File: src/rtl/quad_gen.sv
// quad_gen: quadrature encoder emulator.
// Takes step commands (direction, count, pace) over valid/ready and drives a
// Gray-coded A/B waveform that a downstream debounce+encoder chain counts
// +/-1 per step. Rest phase after each step alternates 00 / 11.
//
// Ports:
//   clk, reset            system clock, synchronous active-high reset
//   cmd_valid/cmd_ready   command handshake; ready only while idle
//   cmd_dir               1 = up (A leads B), 0 = down (B leads A)
//   cmd_steps             number of steps (0 allowed)
//   cmd_period            clocks between edges (0 treated as 1)
//   abort                 finish the step in progress, then stop
//   enc_a, enc_b          registered quadrature outputs
//   busy                  ~cmd_ready
//   done                  one-cycle pulse at the end of a command
//   position              net step count, wraps mod 2^WIDTH
//
// Optional build macro QUAD_GEN_BOUNCE_EN: before each edge the moving line
// chatters for min(BOUNCE_LEN, period-1) clocks (new, old, new, ...) and
// settles at the new value on the edge itself.
module quad_gen #(
  parameter int WIDTH      = 8,
  parameter int PERIOD_W   = 16,
  parameter int BOUNCE_LEN = 3
) (
  input  logic                clk,
  input  logic                reset,
  input  logic                cmd_valid,
  output logic                cmd_ready,
  input  logic                cmd_dir,
  input  logic [WIDTH-1:0]    cmd_steps,
  input  logic [PERIOD_W-1:0] cmd_period,
  input  logic                abort,
  output logic                enc_a,
  output logic                enc_b,
  output logic                busy,
  output logic                done,
  output logic [WIDTH-1:0]    position
);

  // ST_ZERO holds off the handshake for one cycle on a zero-step command so
  // done and cmd_ready rise together; ST_FIN keeps busy for the cycle that
  // carries the done pulse of a non-empty command.
  typedef enum logic [2:0] {
    ST_IDLE,
    ST_EDGE1,
    ST_EDGE2,
    ST_FIN,
    ST_ZERO
  } state_t;

  state_t              state_q, state_d;
  logic                dir_q, dir_d;
  logic [WIDTH-1:0]    steps_q, steps_d;
  logic [PERIOD_W-1:0] period_q, period_d;
  logic [PERIOD_W-1:0] cnt_q, cnt_d;
  logic                abort_q, abort_d;
  logic                a_q, a_d;
  logic                b_q, b_d;
  logic                done_q, done_d;
  logic [WIDTH-1:0]    pos_q, pos_d;
  logic                edge_due;

  always_ff @(posedge clk) begin
    if (reset) begin
      state_q  <= ST_IDLE;
      dir_q    <= 1'b0;
      steps_q  <= '0;
      period_q <= '0;
      cnt_q    <= '0;
      abort_q  <= 1'b0;
      a_q      <= 1'b0;
      b_q      <= 1'b0;
      done_q   <= 1'b0;
      pos_q    <= '0;
    end else begin
      state_q  <= state_d;
      dir_q    <= dir_d;
      steps_q  <= steps_d;
      period_q <= period_d;
      cnt_q    <= cnt_d;
      abort_q  <= abort_d;
      a_q      <= a_d;
      b_q      <= b_d;
      done_q   <= done_d;
      pos_q    <= pos_d;
    end
  end

  always_comb begin
    state_d  = state_q;
    dir_d    = dir_q;
    steps_d  = steps_q;
    period_d = period_q;
    cnt_d    = cnt_q;
    abort_d  = abort_q;
    a_d      = a_q;
    b_d      = b_q;
    done_d   = 1'b0;
    pos_d    = pos_q;
    edge_due = (cnt_q == '0);

    case (state_q)
      ST_IDLE: begin
        if (cmd_valid) begin
          dir_d    = cmd_dir;
          period_d = (cmd_period == '0) ? PERIOD_W'(1) : cmd_period;
          cnt_d    = period_d - PERIOD_W'(1);
          steps_d  = cmd_steps;
          abort_d  = 1'b0;
          state_d  = (cmd_steps == '0) ? ST_ZERO : ST_EDGE1;
        end
      end

      ST_EDGE1: begin
        if (abort) abort_d = 1'b1;
        if (edge_due) begin
          // First edge of a step: this is the edge the decoder counts.
          if (dir_q) begin
            a_d   = ~a_q;
            pos_d = pos_q + WIDTH'(1);
          end else begin
            b_d   = ~b_q;
            pos_d = pos_q - WIDTH'(1);
          end
          cnt_d   = period_q - PERIOD_W'(1);
          state_d = ST_EDGE2;
        end else begin
          cnt_d = cnt_q - PERIOD_W'(1);
        end
      end

      ST_EDGE2: begin
        if (abort) abort_d = 1'b1;
        if (edge_due) begin
          if (dir_q) b_d = ~b_q;
          else       a_d = ~a_q;
          if (steps_q == WIDTH'(1) || abort_d) begin
            done_d  = 1'b1;
            state_d = ST_FIN;
          end else begin
            steps_d = steps_q - WIDTH'(1);
            cnt_d   = period_q - PERIOD_W'(1);
            state_d = ST_EDGE1;
          end
        end else begin
          cnt_d = cnt_q - PERIOD_W'(1);
        end
      end

      ST_FIN: begin
        state_d = ST_IDLE;
      end

      ST_ZERO: begin
        done_d  = 1'b1;
        state_d = ST_IDLE;
      end

      default: begin
        state_d = ST_IDLE;
      end
    endcase
  end

  assign cmd_ready = (state_q == ST_IDLE);
  assign busy      = ~cmd_ready;
  assign done      = done_q;
  assign position  = pos_q;

`ifdef QUAD_GEN_BOUNCE_EN
  localparam logic [PERIOD_W-1:0] BL = PERIOD_W'(BOUNCE_LEN);

  logic [PERIOD_W-1:0] blen;
  logic [PERIOD_W-1:0] phase;
  logic                move_a;
  logic                in_edge;
  logic                show_new;
  logic                enc_a_d, enc_b_d;

  // a_q/b_q hold the settled line levels. cnt_q equals the number of clocks
  // left before the edge, so the chatter window is 1 <= cnt_q <= blen and the
  // first clock of the window (cnt_q == blen) shows the new level.
  always_comb begin
    blen     = (BL < period_q - PERIOD_W'(1)) ? BL : period_q - PERIOD_W'(1);
    phase    = blen - cnt_q;
    move_a   = ((state_q == ST_EDGE1) == dir_q);
    in_edge  = (state_q == ST_EDGE1) || (state_q == ST_EDGE2);
    show_new = in_edge && (cnt_q != '0) && (cnt_q <= blen) && !phase[0];
    enc_a_d  = a_d ^ (show_new & move_a);
    enc_b_d  = b_d ^ (show_new & ~move_a);
  end

  always_ff @(posedge clk) begin
    if (reset) begin
      enc_a <= 1'b0;
      enc_b <= 1'b0;
    end else begin
      enc_a <= enc_a_d;
      enc_b <= enc_b_d;
    end
  end
`else
  assign enc_a = a_q;
  assign enc_b = b_q;
`endif

endmodule
File: config.mk
export PLATFORM = asap7
export DESIGN_NAME = quad_gen
export DESIGN_NICKNAME = d
export VERILOG_FILES = /design/src/rtl/quad_gen.sv
export SDC_FILE = /design/constraint.sdc
export NUM_CORES = 1
export LEC_CHECK = 0
export ABC_AREA = 1
export BUFFER_PORTS_ARGS = -buffer_cell BUFx2_ASAP7_75t_R
export CORE_MARGIN = 1
export CORE_UTILIZATION = 55
export CORNER = BC
export DETAILED_ROUTE_END_ITERATION = 6
export GPL_ROUTABILITY_DRIVEN = 0
export PLACE_DENSITY = 0.81
export SYNTH_ARGS = -nofsm -noshare
export SYNTH_HDL_FRONTEND = slang
export SYNTH_SLANG_ARGS = --single-unit
File: constraint.sdc
# times in ps, capacitances in fF
create_clock -name clk -period 363 [get_ports clk]
set_input_delay 72.6 -clock clk [delete_from_list [all_inputs] [get_ports clk]]
set_output_delay 72.6 -clock clk [all_outputs]
set_load 3 [all_outputs]
File: asap7_excerpts/config.mk
# Excerpt of asap7/config.mk
# A value set with ?= is a default, which the design's own settings replace.
export DONT_USE_CELLS          = *x1p*_ASAP7* *xp*_ASAP7*
export DONT_USE_CELLS          += SDF* ICG*
export PLACE_DENSITY ?= 0.60
export MIN_ROUTING_LAYER       ?= M2
export MIN_CLK_ROUTING_LAYER   ?= M4
export MAX_ROUTING_LAYER       ?= M7
File: asap7_excerpts/tech.lef
# Excerpt of asap7/lef/asap7_tech_1x_201209.lef
LAYER M1
  TYPE ROUTING ;
  DIRECTION VERTICAL ;
  PITCH 0.036 ;
  WIDTH 0.018 ;
END M1
LAYER M2
  TYPE ROUTING ;
  DIRECTION HORIZONTAL ;
  WIDTH 0.018 ;
  PITCH 0.045 0.036 ;
END M2
LAYER M3
  TYPE ROUTING ;
  DIRECTION VERTICAL ;
  PITCH 0.036 ;
  WIDTH 0.018 ;
END M3
LAYER M4
  TYPE ROUTING ;
  DIRECTION HORIZONTAL ;
  PITCH 0.048 ;
  WIDTH 0.024 ;
END M4
LAYER M5
  TYPE ROUTING ;
  DIRECTION VERTICAL ;
  PITCH 0.048 ;
  WIDTH 0.024 ;
END M5
LAYER M6
  TYPE ROUTING ;
  DIRECTION HORIZONTAL ;
  PITCH 0.064 ;
  WIDTH 0.032 ;
END M6
LAYER M7
  TYPE ROUTING ;
  DIRECTION VERTICAL ;
  PITCH 0.064 ;
  WIDTH 0.032 ;
  TYPE ROUTING ;
  DIRECTION VERTICAL ;
END M7
# Excerpt of asap7/lef/asap7sc7p5t_28_R_1x_220121a.lef
SITE asap7sc7p5t
  CLASS CORE ;
  SIZE 0.054 BY 0.270 ;
END asap7sc7p5t
File: asap7_excerpts/setRC.tcl
# Excerpt of asap7/setRC.tcl
# kohm/um and fF/um, for estimates until the routed wires are extracted.
set_layer_rc -layer M2 -resistance 4.62311E-02 -capacitance 1.84542E-01
set_layer_rc -layer M3 -resistance 3.63251E-02 -capacitance 1.53955E-01
set_layer_rc -layer M4 -resistance 2.03083E-02 -capacitance 1.89434E-01
set_layer_rc -layer M5 -resistance 1.93005E-02 -capacitance 1.71593E-01
set_layer_rc -layer M6 -resistance 1.18619E-02 -capacitance 1.76146E-01
set_layer_rc -layer M7 -resistance 1.25311E-02 -capacitance 1.47030E-01
set_wire_rc -signal -resistance 3.23151E-02 -capacitance 1.73323E-01
set_wire_rc -clock -resistance 5.13971E-02 -capacitance 1.44549E-01
File: asap7_excerpts/cells.lib
/* Parts of the Liberty data used for synthesis and timing (excerpt, values as in the source). It
   holds, for a selection of cell families, the type with the most total area after synthesis of run
   1. Some cells of the worst setup path after layout of run 1 are included. Delay tables are given
   for some arcs of that path, cut to the rows and columns near its slews and loads. Units and
   nominal conditions, the same in each file, are given once. Other cells, attributes and tables are
   omitted. */
/* asap7/lib/NLDM/asap7sc7p5t_AO_RVT_FF_nldm_211120.lib.gz */
library (asap7sc7p5t_AO_RVT_FF_nldm_211120) {
  delay_model : table_lookup;
  capacitive_load_unit (1,ff);
  leakage_power_unit : "1pW";
  time_unit : "1ps";
  voltage_unit : "1V";
  nom_temperature : 0;
  nom_voltage : 0.77;
  operating_conditions (PVT_0P77V_0C) {
    process : 1;
    temperature : 0;
    voltage : 0.77;
  }
  lu_table_template (delay_template_7x7_x1) {
    variable_1 : input_net_transition;
    variable_2 : total_output_net_capacitance;
  }
  cell (AOI21x1_ASAP7_75t_R) {
    area : 0.11664;
    leakage_power () {
      value : 80.7926;
    }
    pin (Y) {
      direction : output;
      function : "(!A1 * !B) + (!A2 * !B)";
      timing () {
        related_pin : "A2";
        timing_sense : negative_unate;
        timing_type : combinational;
        cell_rise (delay_template_7x7_x1) {
          index_1 ("5, 10, 20");
          index_2 ("0.72, 1.44");
          values ( \
            "7.57595, 9.43794", \
            "8.77546, 10.6628", \
            "10.5845, 12.7651" \
          );
        }
      }
    }
    pin (A1) {
      direction : input;
      capacitance : 1.23979;
    }
    pin (A2) {
      direction : input;
      capacitance : 1.08977;
    }
    pin (B) {
      direction : input;
      capacitance : 1.24162;
    }
  }
}
/* asap7/lib/NLDM/asap7sc7p5t_INVBUF_RVT_FF_nldm_220122.lib.gz */
library (asap7sc7p5t_INVBUF_RVT_FF_nldm_211120) {
  lu_table_template (delay_template_7x7_x1) {
    variable_1 : input_net_transition;
    variable_2 : total_output_net_capacitance;
  }
  cell (INVx2_ASAP7_75t_R) {
    area : 0.05832;
    pin (Y) {
      direction : output;
      function : "!A";
      timing () {
        related_pin : "A";
        timing_sense : negative_unate;
        timing_type : combinational;
        cell_rise (delay_template_7x7_x1) {
          index_1 ("20, 40, 80");
          index_2 ("1.44, 2.88");
          values ( \
            "8.25895, 11.2629", \
            "10.978, 14.9511", \
            "14.7425, 20.1642" \
          );
        }
      }
    }
    pin (A) {
      direction : input;
      capacitance : 1.32045;
    }
  }
}
/* asap7/lib/NLDM/asap7sc7p5t_OA_RVT_FF_nldm_211120.lib.gz */
library (asap7sc7p5t_OA_RVT_FF_nldm_211120) {
  cell (OA21x2_ASAP7_75t_R) {
    area : 0.10206;
    leakage_power () {
      value : 118.393;
    }
    pin (Y) {
      direction : output;
      function : "(A1 * B) + (A2 * B)";
    }
    pin (A1) {
      direction : input;
      capacitance : 0.618357;
    }
    pin (A2) {
      direction : input;
      capacitance : 0.64849;
    }
    pin (B) {
      direction : input;
      capacitance : 0.636321;
    }
  }
}
/* asap7/lib/NLDM/asap7sc7p5t_SIMPLE_RVT_FF_nldm_211120.lib.gz */
library (asap7sc7p5t_SIMPLE_RVT_FF_nldm_250407) {
  lu_table_template (delay_template_7x7) {
    variable_1 : input_net_transition;
    variable_2 : total_output_net_capacitance;
  }
  cell (NAND2x1_ASAP7_75t_R) {
    area : 0.08748;
    cell_leakage_power : 73.0228;
    leakage_power () {
      value : 73.0228;
    }
    pin (Y) {
      direction : output;
      function : "(!A) + (!B)";
    }
    pin (A) {
      direction : input;
      capacitance : 1.07898;
    }
    pin (B) {
      direction : input;
      capacitance : 1.08055;
    }
  }
  cell (NAND2x2_ASAP7_75t_R) {
    area : 0.1458;
    pin (Y) {
      direction : output;
      function : "(!A) + (!B)";
      timing () {
        related_pin : "B";
        timing_sense : negative_unate;
        timing_type : combinational;
        cell_fall (delay_template_7x7) {
          index_1 ("10, 20, 40");
          index_2 ("23.04, 46.08");
          values ( \
            "28.8092, 52.1383", \
            "31.9038, 55.2383", \
            "38.0818, 61.4642" \
          );
        }
      }
    }
    pin (A) {
      direction : input;
      capacitance : 2.09909;
    }
    pin (B) {
      direction : input;
      capacitance : 2.22176;
    }
  }
  cell (NOR2x2_ASAP7_75t_R) {
    area : 0.1458;
    pin (Y) {
      direction : output;
      function : "(!A * !B)";
      timing () {
        related_pin : "B";
        timing_sense : negative_unate;
        timing_type : combinational;
        cell_fall (delay_template_7x7) {
          index_1 ("20, 40");
          index_2 ("5.76, 11.52, 23.04");
          values ( \
            "15.7468, 22.679, 36.2024", \
            "20.1329, 28.7236, 42.6161" \
          );
        }
      }
    }
    pin (A) {
      direction : input;
      capacitance : 2.10831;
    }
    pin (B) {
      direction : input;
      capacitance : 2.22658;
    }
  }
}
/* asap7/lib/NLDM/asap7sc7p5t_SEQ_RVT_FF_nldm_220123.lib */
library (asap7sc7p5t_SEQ_RVT_FF_nldm_220123) {
  lu_table_template (delay_template_7x7) {
    variable_1 : input_net_transition;
    variable_2 : total_output_net_capacitance;
  }
  cell (DFFHQNx1_ASAP7_75t_R) {
    area : 0.2916;
    leakage_power () {
      value : 150.698;
    }
    pin (QN) {
      direction : output;
      function : "IQN";
      timing () {
        related_pin : "CLK";
        timing_sense : non_unate;
        timing_type : rising_edge;
        cell_fall (delay_template_7x7) {
          index_1 ("20, 40, 80");
          index_2 ("5.76, 11.52");
          values ( \
            "54.6668, 69.46", \
            "58.5865, 73.3693", \
            "63.7651, 78.5317" \
          );
        }
      }
    }
    pin (CLK) {
      direction : input;
      capacitance : 0.52201;
    }
    pin (D) {
      direction : input;
      capacitance : 0.62135;
    }
    ff (IQN,IQNN) {
      clocked_on : "CLK";
      next_state : "!D";
    }
  }
}
[Word-level counts from Yosys, hierarchy flattened]
Cells that the tools add are included.
Storage, ports and cells
  register bits after elaboration: 56
  latch bits: 0
  memory bits (writable): 0
  bits in read-only memories: 0
  input port bits: 29
  logic and storage cells: 82
  memories kept: 0
Operators by class
  add/subtract/negate cells: 6
  $mul: 0
  div/mod/pow operators: 0
  $lt $le $gt $ge: 0
  eq/ne operators: 13
  shift-type cells: 0
  mux-type cells: 34
  bitwise logic cells: 3
  reductions and logical operators: 16
Operators by type and width (count)
  16-bit two-way mux: 5
  16-bit one-hot mux with 3 select lines: 1
  16-bit by 1-bit subtractor with 16-bit output (second input constant): 3
  16-bit logical NOT: 2
  8-bit two-way mux: 4
  2-bit inequality test (second input constant): 8
  8-bit one-hot mux with 2 select lines: 1
  8-bit by 1-bit subtractor with 8-bit output (second input constant): 2
  1-bit two-way mux: 13
  3-bit two-way mux: 4
  5-bit AND reduction: 2
  3-bit one-hot mux with 3 select lines: 1
  8-bit by 1-bit adder with 8-bit output (second input constant): 1
  8-bit by 1-bit == test with 1-bit output (second input constant): 1
  8-bit logical NOT: 1
  1-bit one-hot mux with 2 select lines: 3
  2-bit AND reduction: 3
  3-bit AND reduction: 2
  4-bit AND reduction: 1
  2-bit nonzero test: 2
  3-bit by 1-bit == test with 1-bit output (second input constant): 1
  3-bit by 2-bit == test with 1-bit output (second input constant): 1
  3-bit == test (second input constant): 1
  3-bit logical NOT: 1
  other kinds (6): 8

[Depth between registers and ports, before layout]
Gate-level depths: netlist of run 1.
  depth after elaboration: 6
  mapped depth: 14
  depth with buffers taken out: 13

[Least setup slack after synthesis of run 1]
Ideal clock, no wire load.
  path kind: reg-to-reg
  start point: register dir_q
  end point: register pos_q[7] (netlist: position[7])
  setup time: 15.3 ps
  data arrival time: 281.4 ps
  data required time: 347.7 ps
  slack: 66.3 ps
  stages on the path, launching flop included: 14
  clock period less this slack: 296.7 ps
  path through: DFFHQNx1 INVx1 FAx1 INVx1 FAx1 INVx1 FAx1 INVx1 FAx1 INVx1 NOR2x1 AO32x1 NAND3x1 AND3x1
Between the ends
  cells in the longest elaborated chain, start to end: 1
RTL lines
  from (decl): line 53  | logic dir_q, dir_d;
  from (signal assigned): line 78  | dir_q <= dir_d;
  8-bit two-way mux: line 119  | if (dir_q) begin
  to (signal assigned): line 86  | pos_q <= pos_d;
  to (decl): line 61  | logic [WIDTH-1:0] pos_q, pos_d;
No other way between the ends.
A chain may end at the register's enable or synchronous reset.

[Worst setup path after layout of run 1]
  start point: register state_q[2]
  end point: register cnt_q[10]
Between the ends
  cells in the longest elaborated chain, start to end: 3
RTL lines
  from (decl): line 52  | state_t state_q, state_d;
  from (signal assigned): line 77  | state_q <= state_d;
  3-bit by 2-bit == test with 1-bit output, or another cell as far along: line 103  | case (state_q)
  3-bit inequality test (no source line), or another cell as far along
  3-bit AND reduction (no source line)
  to (signal assigned): line 81  | cnt_q <= cnt_d;
  to (decl): line 56  | logic [PERIOD_W-1:0] cnt_q, cnt_d;
Several ways; a longest one is shown, not always the timed one.

[The excerpt's cells in the synthesized netlist of run 1]
Instances and area
  DFFHQNx1: count 56, total area 16.330 um^2
  NAND2x1: count 53, total area 4.636 um^2
  OA21x2: count 45, total area 4.593 um^2
  AOI21x1: count 38, total area 4.432 um^2
  NAND2x2: count 9, total area 1.312 um^2
  NOR2x2: count 4, total area 0.583 um^2
  INVx2: count 6, total area 0.350 um^2
  types not in the excerpt (27): count 264, total area 23.824 um^2
  total: count 475, total area 56.060 um^2

[Cell delays on the worst setup path of the routed design of run 1]
Extracted parasitics: loads include the wires, and delays are computed at the effective capacitance, not at the whole load.
Start of the path
  path kind: reg-to-reg
  launch clock arrival: 42.8 ps
Arc by arc
  DFFHQNx1: timing arc CLK to QN, edges rise to fall, input wire delay 0.0 ps, input slew 34.9 ps, load 6.99 fF, cell delay 60.4 ps, output arrival 103.2 ps
  NAND2x1: timing arc A to Y, edges fall to rise, input wire delay 0.6 ps, input slew 45.9 ps, load 2.42 fF, cell delay 24.3 ps, output arrival 128.1 ps
  NOR2x2: timing arc B to Y, edges rise to fall, input wire delay 0.2 ps, input slew 27.6 ps, load 16.18 fF, cell delay 28.6 ps, output arrival 157.0 ps
  INVx2: timing arc A to Y, edges fall to rise, input wire delay 2.9 ps, input slew 59.4 ps, load 2.26 fF, cell delay 15.4 ps, output arrival 175.3 ps
  NAND2x2: timing arc B to Y, edges rise to fall, input wire delay 0.1 ps, input slew 19.0 ps, load 24.31 fF, cell delay 29.2 ps, output arrival 204.6 ps
  NAND2x1: timing arc B to Y, edges fall to rise, input wire delay 5.6 ps, input slew 68.8 ps, load 1.35 fF, cell delay 20.8 ps, output arrival 230.9 ps
  AOI21x1: timing arc B to Y, edges rise to fall, input wire delay 0.1 ps, input slew 23.3 ps, load 1.15 fF, cell delay 9.9 ps, output arrival 240.9 ps
  NOR2x1: timing arc A to Y, edges fall to rise, input wire delay 0.1 ps, input slew 16.5 ps, load 6.53 fF, cell delay 24.5 ps, output arrival 265.5 ps
  NOR3x2: timing arc A to Y, edges rise to fall, input wire delay 0.6 ps, input slew 44.5 ps, load 8.85 fF, cell delay 26.5 ps, output arrival 292.5 ps
  NAND2x2: timing arc A to Y, edges fall to rise, input wire delay 0.9 ps, input slew 34.6 ps, load 6.22 fF, cell delay 23.6 ps, output arrival 317.0 ps
  INVx2: timing arc A to Y, edges rise to fall, input wire delay 1.0 ps, input slew 29.2 ps, load 2.30 fF, cell delay 9.7 ps, output arrival 327.7 ps
  AO21x1: timing arc A1 to Y, edges fall to fall, input wire delay 0.1 ps, input slew 12.4 ps, load 1.45 fF, cell delay 18.6 ps, output arrival 346.4 ps
  AOI21x1: timing arc A2 to Y, edges fall to rise, input wire delay 0.2 ps, input slew 11.1 ps, load 0.81 fF, cell delay 9.2 ps, output arrival 355.8 ps
At the end point
  data arrival time: 355.9 ps
  data required time: 398.0 ps
  slack: 42.1 ps

==> impl_results.md, run 1 <==
* Leading cell type in the layout, fill and taps excluded: INVx1_ASAP7_75t_R
* Path category of the worst min-delay check: primary input to flip-flop
* Max_cap viols at 0
* Total power per unit cell area at 23300 nW/um^2
* Per-cell via count in the routed design at 6.85
* Final wirelength at 1060 microns
* Ant diodes at 0
* Endpoint kind of the worst setup timing path: flip-flop
* Launching element type of the critical path: flip-flop
* Primary flip-flop cell chosen by synthesis mapping: DFFHQNx1_ASAP7_75t_R
* Total global-route track usage at 9.06%
* Number of I/O pins at 42
* Clock buffers created by TritonCTS at 5
* Number of standard cells after synthesis at 475
* Core region area at 100 sq um
* Category of the most critical setup path: flip-flop to flip-flop
* Via count of the first global-routing pass at 3894
* Count of TritonRoute iterations in the first routing pass at 3
* Setup Buffers After CTS at 0
* Number of buffers inserted by hold repair at cts at 0
* Total design power at 1.42 mW
* Net count reported at finish at 545
* Final Hold Violating Endpoints at 0
* CP delay by family, top: simple AND/OR/NAND/NOR gates
* Post-route core utilization at 60.7%
* Clk pin slew, worst setup/hold paths at 35 ps
* Final Setup Violations at 0
* Number of vias in the routed layout at 4017
* Post-route minimum period at 321 ps
* Leakage power at 35.8 nW
* Latest clock arrival within the worst-skew pair at 44 ps
* Cells along the critical path: NAND2x1, NOR2x2, INVx2, NAND2x2, NAND2x1, AOI21x1, NOR2x1, NOR3x2, NAND2x2, INVx2, AO21x1, AOI21x1
* Final-report max-slew violation count at 0
* Detail-routed net length per standard cell at 1.81 microns
* Starting DRC count in detailed routing at 45
* Max VDD drop at 0.00867 V
* Most frequent cells in the layout: 66 x INVx1_ASAP7_75t_R, 56 x DFFHQNx1_ASAP7_75t_R, 53 x NAND2x1_ASAP7_75t_R, 46 x BUFx2_ASAP7_75t_R, 45 x OA21x2_ASAP7_75t_R
* Highest fanout seen on the critical path at 22
* CTS tree: built
* Number of inserted filler cells in the final layout at 550
* Congestion Overflow GR at 0
* Cell variety after synth at 34
* Buf+Inv Stages, Crit Path at 2
* Register area share after synthesis at 29.1%
* H-tree depth at 2
* Detailed-placement wirelength estimate at 832 microns
* Starting Density at 55.9%
* CTS Root Buffer Type: BUFx2_ASAP7_75t_R
* Area added between synthesis and finish at 8.66%
* Number of resized instances in the post-cts repair step at 0
* Die area at 146 sq um
* Avg Cell Area, Syn at 0.118 sq um
* Flop-to-flop setup slack at 42 ps
* Count of state elements after synthesis at 56
* X dimension of the die at 12.1 microns
* Placed Area at 60.3 sq um
* Post-synth design cell area at 56.1 sq um
* TritonCTS Sinks at 56
* Final routed DRC violation total at 0
* Yosys synthesis warning count at 1
* Signal arrival time at the worst endpoint at 356 ps
* Port Buffers at 41
* Die Y-Extent at 12.1 microns
* Share of flip-flops with an asynchronous set or reset after synthesis at 0%
* Pin count of the biggest net entering global routing at 31
* Setup Total Neg Slack at 0 ps
* Fraction of layout instances using a drive strength above 1 at 30.1%
* Wire length of the first global-routing pass at 1770 microns
* Run status: finished, final reports clean
* Fin Hold WS at 39.6 ps
* Transition at the pin with the smallest max-transition slack at 153 ps
* Setup repair after global routing missed its margin: false
* Skew final at 4.38 ps
* Std cell rows at 37
* Final antenna-violating net count at 0
* Buffer depth of the longest clock path at 2
* Footprint of the multi-input gates at 35.1 sq um
* CP Data Required Time at 398 ps
* Final design area excluding fillers at 60.9 sq um
* Peak Freq at 3.12 GHz
* Sequential Area at 16.3 sq um
* Tightest slew margin relative to the limit at 52.2%
* Crit share post-route at 88.4%
* Total nets after synthesis at 508
* Slowest cell on crit path: DFFHQNx1_ASAP7_75t_R
* Max incr delay on CP at 60 ps
[cells in the mapped netlist (all sizes together) (2+ instances only)]
| library cell | instances | area [sq um] |
|---|---|---|
| AND4 | 4 | 0.408 |
| BUF | 17 | 1.41 |
| NAND3 | 3 | 0.612 |
| DFFHQN | 56 | 16.3 |
| OR2 | 2 | 0.175 |
| XOR2 | 5 | 0.816 |
| OA211 | 9 | 1.05 |
| FA | 4 | 0.816 |
| AOI211 | 2 | 0.350 |
| OA21 | 45 | 4.59 |
| AND3 | 9 | 0.787 |
| AO21 | 43 | 3.76 |
| AND2 | 16 | 1.46 |
| NOR2 | 47 | 4.34 |
| AO32 | 2 | 0.233 |
| OAI21 | 23 | 2.68 |
| INV | 72 | 3.24 |
| NOR3 | 8 | 1.55 |
| NAND2 | 62 | 5.95 |
| OR4 | 3 | 0.306 |
| XNOR2 | 2 | 0.321 |
| AOI21 | 38 | 4.43 |
[power by group]
group          internal, mW  switching (mW)  leakage (nW)
combinational         0.346           0.549          26.3
sequential            0.351          0.0660          9.06
clock                0.0321          0.0731         0.391
total                 0.729           0.688          35.8
[area by class of cell]
cell class	instances	share of cell area, %
Inverter	72	5.31
Sequential cell	56	26.8
Clock buffer	7	0.981
Timing Repair Buffer	47	5.77
Tap cell	74	3.54
Multi-Input combinational cell	330	57.6
[kinds of logic after synthesis]
logic type | after synthesis | synth area share [%]
AOI/OAI and AO/OA | 164 | 31.1
buffers and inverters | 89 | 8.30
adders and majority gates | 4 | 1.46
DFF | 56 | 29.1
and+or+nand+nor | 155 | 28.0
xor gates and xnor gates | 7 | 2.03
[metal layers]
layer	global-route usage, %	wire length (microns)	share of wire [%]	up-vias
M4	2.03	80	7.6	28
M3	19.3	561	53	193
M7	0	0	0	-
M5	2.15	24	2.3	0
M2	20.3	392	37	2184
M1	-	-	-	1612
M6	0	0	0	0
[sequential cells by signal, indices dropped and copies added, names as in the netlist]
signal / flops
steps_q: 8
abort_q: 1
enc_b: 1
dir_q: 1
period_q: 16
enc_a: 1
position: 8
state_q: 3
cnt_q: 16
done: 1
[worst reg2reg max path, stage delays in order, from the launching register on]
cell                  delay (ps)
DFFHQNx1_ASAP7_75t_R          60
NAND2x1_ASAP7_75t_R           25
NOR2x2_ASAP7_75t_R            29
INVx2_ASAP7_75t_R             18
NAND2x2_ASAP7_75t_R           29
NAND2x1_ASAP7_75t_R           26
AOI21x1_ASAP7_75t_R           10
NOR2x1_ASAP7_75t_R            25
NOR3x2_ASAP7_75t_R            27
NAND2x2_ASAP7_75t_R           24
INVx2_ASAP7_75t_R             11
AO21x1_ASAP7_75t_R            19
AOI21x1_ASAP7_75t_R            9
[per-stage QoR]
stage / std cells / setup WS [ps]
after floorplan: 475 / 66.3
after global placement: 579 / 58.5
after detailed placement: 579 / 49.6
after CTS: 586 / 47.1
after global routing: 586 / 33.6
final: 586 / 42.1
[path summary, 6_finish.rpt]
path | to | cells after the start | from
worst max-delay path | cnt_q[10] | 12 | state_q[2]
worst min-delay path | dir_q | 2 | cmd_dir
worst min register to register | period_q[10] | 1 | period_q[10]
worst max register to register | cnt_q[10] | 12 | state_q[2]
Power figures use the tool's default switching activity.
==> run 2, diff against run 1 <==
--- a/config.mk
+++ b/config.mk
@@ -13,6 +13,8 @@
 export DETAILED_ROUTE_END_ITERATION = 6
 export GPL_ROUTABILITY_DRIVEN = 0
 export PLACE_DENSITY = 0.81
+export RECOVER_POWER = 50
 export SYNTH_ARGS = -nofsm -noshare
 export SYNTH_HDL_FRONTEND = slang
 export SYNTH_SLANG_ARGS = --single-unit
+export TNS_END_PERCENT = 1
==> run 2 against run 1 <==
  * Critical path depth is 1 lower
  * Clock skew is 0.15 ps higher
  * Largest power group unchanged
  * Non-clock buffer count stayed put
  * Sequential share of layout area hardly changed
  * Combinational power hardly changed
  * Hold slack better by 0.12 ps
  * First-iteration DRC count is 2.2% lower
  * Register-to-register slack worse by 10 ps
  * Cell count stayed put
  * Via count hardly changed
  * Clock power hardly changed
  * Highest routed layer unchanged
  * Largest cell class unchanged
==> impl_results.md, run 2 (same netlist as run 1, synthesis figures left out) <==
* Run status: finished, final reports clean (unchanged)
* H-tree depth at 2 (unchanged)
* Transition at the pin with the smallest max-transition slack at 153 ps (about the same)
* Endpoint kind of the worst setup timing path: flip-flop (unchanged)
* X dimension of the die at 12.1 microns (unchanged)
* Post-placement worst setup slack at 49.6 ps (unchanged)
* Per-cell via count in the routed design at 6.85 (about the same)
* Ant diodes at 0 (unchanged)
* Final-report max-slew violation count at 0 (unchanged)
* Registers with the most flip-flops: cnt_q: 16 flops, period_q: 16 flops (unchanged)
* Placed Area at 60.3 sq um (unchanged)
* Clock buffers created by TritonCTS at 5 (unchanged)
* Setup Buffers After CTS at 0 (unchanged)
* Tightest slew margin relative to the limit at 52.3% (was 52.2%)
* Number of buffers inserted by hold repair at cts at 0 (unchanged)
* CTS Root Buffer Type: BUFx2_ASAP7_75t_R (unchanged)
* Net count reported at finish at 545 (unchanged)
* Count of TritonRoute iterations in the first routing pass at 3 (unchanged)
* Part of the power in registers at 29.5% (was 29.4%)
* Port Buffers at 41 (unchanged)
* Clk pin slew, worst setup/hold paths at 35 ps (about the same)
* Crit share post-route at 91.2% (was 88.4%)
* Post-route core utilization at 60.6% (was 60.7%)
* Path category of the worst min-delay check: primary input to flip-flop (unchanged)
* Leading cell type in the layout, fill and taps excluded: INVx1_ASAP7_75t_R (unchanged)
* Buffer depth of the longest clock path at 2 (unchanged)
* Max VDD drop at 0.00860 V (was 0.00867 V)
* Leakage power at 35.6 nW (was 35.8 nW)
* Worst hold path depth at 2 (unchanged)
* Detail-routed net length per standard cell at 1.80 microns (was 1.81 microns)
* Final Setup Violations at 0 (unchanged)
* Share of total power consumed by net switching at 48.5% (was 48.6%)
* Signal arrival time at the worst endpoint at 365 ps (was 356 ps)
* Congestion Overflow GR at 0 (unchanged)
* Flop-to-flop setup slack at 32 ps (was 42 ps)
* Total global-route track usage at 9.06% (unchanged)
* Detailed-placement wirelength estimate at 832 microns (unchanged)
* Combinational share of power at 63.1% (was 63.2%)
* Number of I/O pins at 42 (unchanged)
* Skew final at 4.53 ps (was 4.38 ps)
* Final setup slack of the worst path at 31.8 ps (was 42.1 ps)
* Launching element type of the critical path: flip-flop (unchanged)
* Post-route minimum period at 331 ps (was 321 ps)
* Switch Pwr at 0.686 mW (was 0.688 mW)
* Category of the most critical setup path: flip-flop to flip-flop (unchanged)
* TritonCTS Sinks at 56 (unchanged)
* Std cell rows at 37 (unchanged)
* Starting Density at 55.9% (unchanged)
* Final routed DRC violation total at 0 (unchanged)
* Final Hold Violating Endpoints at 0 (unchanged)
* Starting DRC count in detailed routing at 44 (was 45)
* Peak Freq at 3.02 GHz (was 3.12 GHz)
* Worst Reg-to-Reg Cells at 11 (was 12)
* Fraction of layout instances using a drive strength above 1 at 29.9% (was 30.1%)
* Die Y-Extent at 12.1 microns (unchanged)
* Area added between synthesis and finish at 8.50% (was 8.66%)
* CP Data Required Time at 397 ps (was 398 ps)
* Latest clock arrival within the worst-skew pair at 44 ps (about the same)
* Clock Power Share at 7.4% (about the same)
* Total power per unit cell area at 23300 nW/um^2 (about the same)
* Setup repair after global routing missed its margin: false (unchanged)
* Number of vias in the routed layout at 4014 (was 4017)
* Wire length of the first global-routing pass at 1770 microns (unchanged)
* CTS tree: built (unchanged)
* Die area at 146 sq um (unchanged)
* Setup Total Neg Slack at 0 ps (unchanged)
* Number of resized instances in the post-cts repair step at 0 (unchanged)
* Final wirelength at 1060 microns (about the same)
* Most frequent cells in the layout: 66 x INVx1_ASAP7_75t_R, 56 x DFFHQNx1_ASAP7_75t_R, 53 x NAND2x1_ASAP7_75t_R, 48 x BUFx2_ASAP7_75t_R, 45 x OA21x2_ASAP7_75t_R (was 66 x INVx1_ASAP7_75t_R, 56 x DFFHQNx1_ASAP7_75t_R, 53 x NAND2x1_ASAP7_75t_R, 46 x BUFx2_ASAP7_75t_R, 45 x OA21x2_ASAP7_75t_R)
* Max_cap viols at 0 (unchanged)
* Final antenna-violating net count at 0 (unchanged)
* Highest fanout seen on the critical path at 15 (was 22)
* Cell internal pwr at 0.728 mW (was 0.729 mW)
* Final design area excluding fillers at 60.8 sq um (was 60.9 sq um)
* Core region area at 100 sq um (unchanged)
* Pin count of the biggest net entering global routing at 31 (unchanged)
* Via count of the first global-routing pass at 3894 (unchanged)
==> run 2: final timing paths <==
| kind | start | to |
|---|---|---|
| max | state_q[2] | cnt_q[15] |
| min | cmd_dir | dir_q |
| max reg2reg | state_q[2] | cnt_q[15] |
| min reg2reg | period_q[10] | period_q[10] |
==> run 2: final cells by class <==
cell class | instances | area (sq um)
fillers | 553 | 39.5
multi-input cells | 330 | 35.0
flip-flops and latches | 56 | 16.3
repair buffers | 47 | 3.48
inverters | 72 | 3.24
well taps | 74 | 2.16
clock buffers | 7 | 0.598
==> run 2: layer usage <==
layer	GRT usage [%]	vias to the layer above	routed length, microns	share of wire [%]
M7	0	-	0	0
M4	2.03	28	78	7.4
M6	0	0	0	0
M3	19.3	198	561	53
M2	20.3	2176	393	37
M1	-	1612	-	-
M5	2.15	0	24	2.3
==> run 2: critical path: stages, from the launching register on <==
cell                  delay, ps
DFFHQNx1_ASAP7_75t_R         60
NAND2x1_ASAP7_75t_R          24
NOR2x2_ASAP7_75t_R           28
NOR2x1_ASAP7_75t_R           55
NOR3x2_ASAP7_75t_R           42
AOI21x1_ASAP7_75t_R          31
NAND2x2_ASAP7_75t_R          16
NOR2x2_ASAP7_75t_R           15
NAND2x2_ASAP7_75t_R           9
NOR2x1_ASAP7_75t_R           13
AOI21x1_ASAP7_75t_R          10
AOI21x1_ASAP7_75t_R          10
==> run 2: metrics by stage <==
| stage | hold slack [ps] | total power, mW | std cells |
|---|---|---|---|
| floorplan | 37.8 | 1.24 | 475 |
| finish | 39.7 | 1.41 | 586 |
| global route | 37.1 | 1.46 | 586 |
| detailed placement | 39.0 | 1.32 | 579 |
| global placement | 38.6 | 1.31 | 579 |
| CTS | 39.1 | 1.42 | 586 |
==> run 2: power by group through the flow <==
| stage | Sequential (mW) | Clock, mW | Combinational [mW] |
|---|---|---|---|
| finish | 0.417 | 0.105 | 0.892 |
| global route | 0.422 | 0.112 | 0.929 |
| CTS | 0.417 | 0.106 | 0.892 |
| detailed placement | 0.426 | 0 | 0.890 |
| global placement | 0.425 | 0 | 0.880 |
| floorplan | 0.412 | 0 | 0.827 |
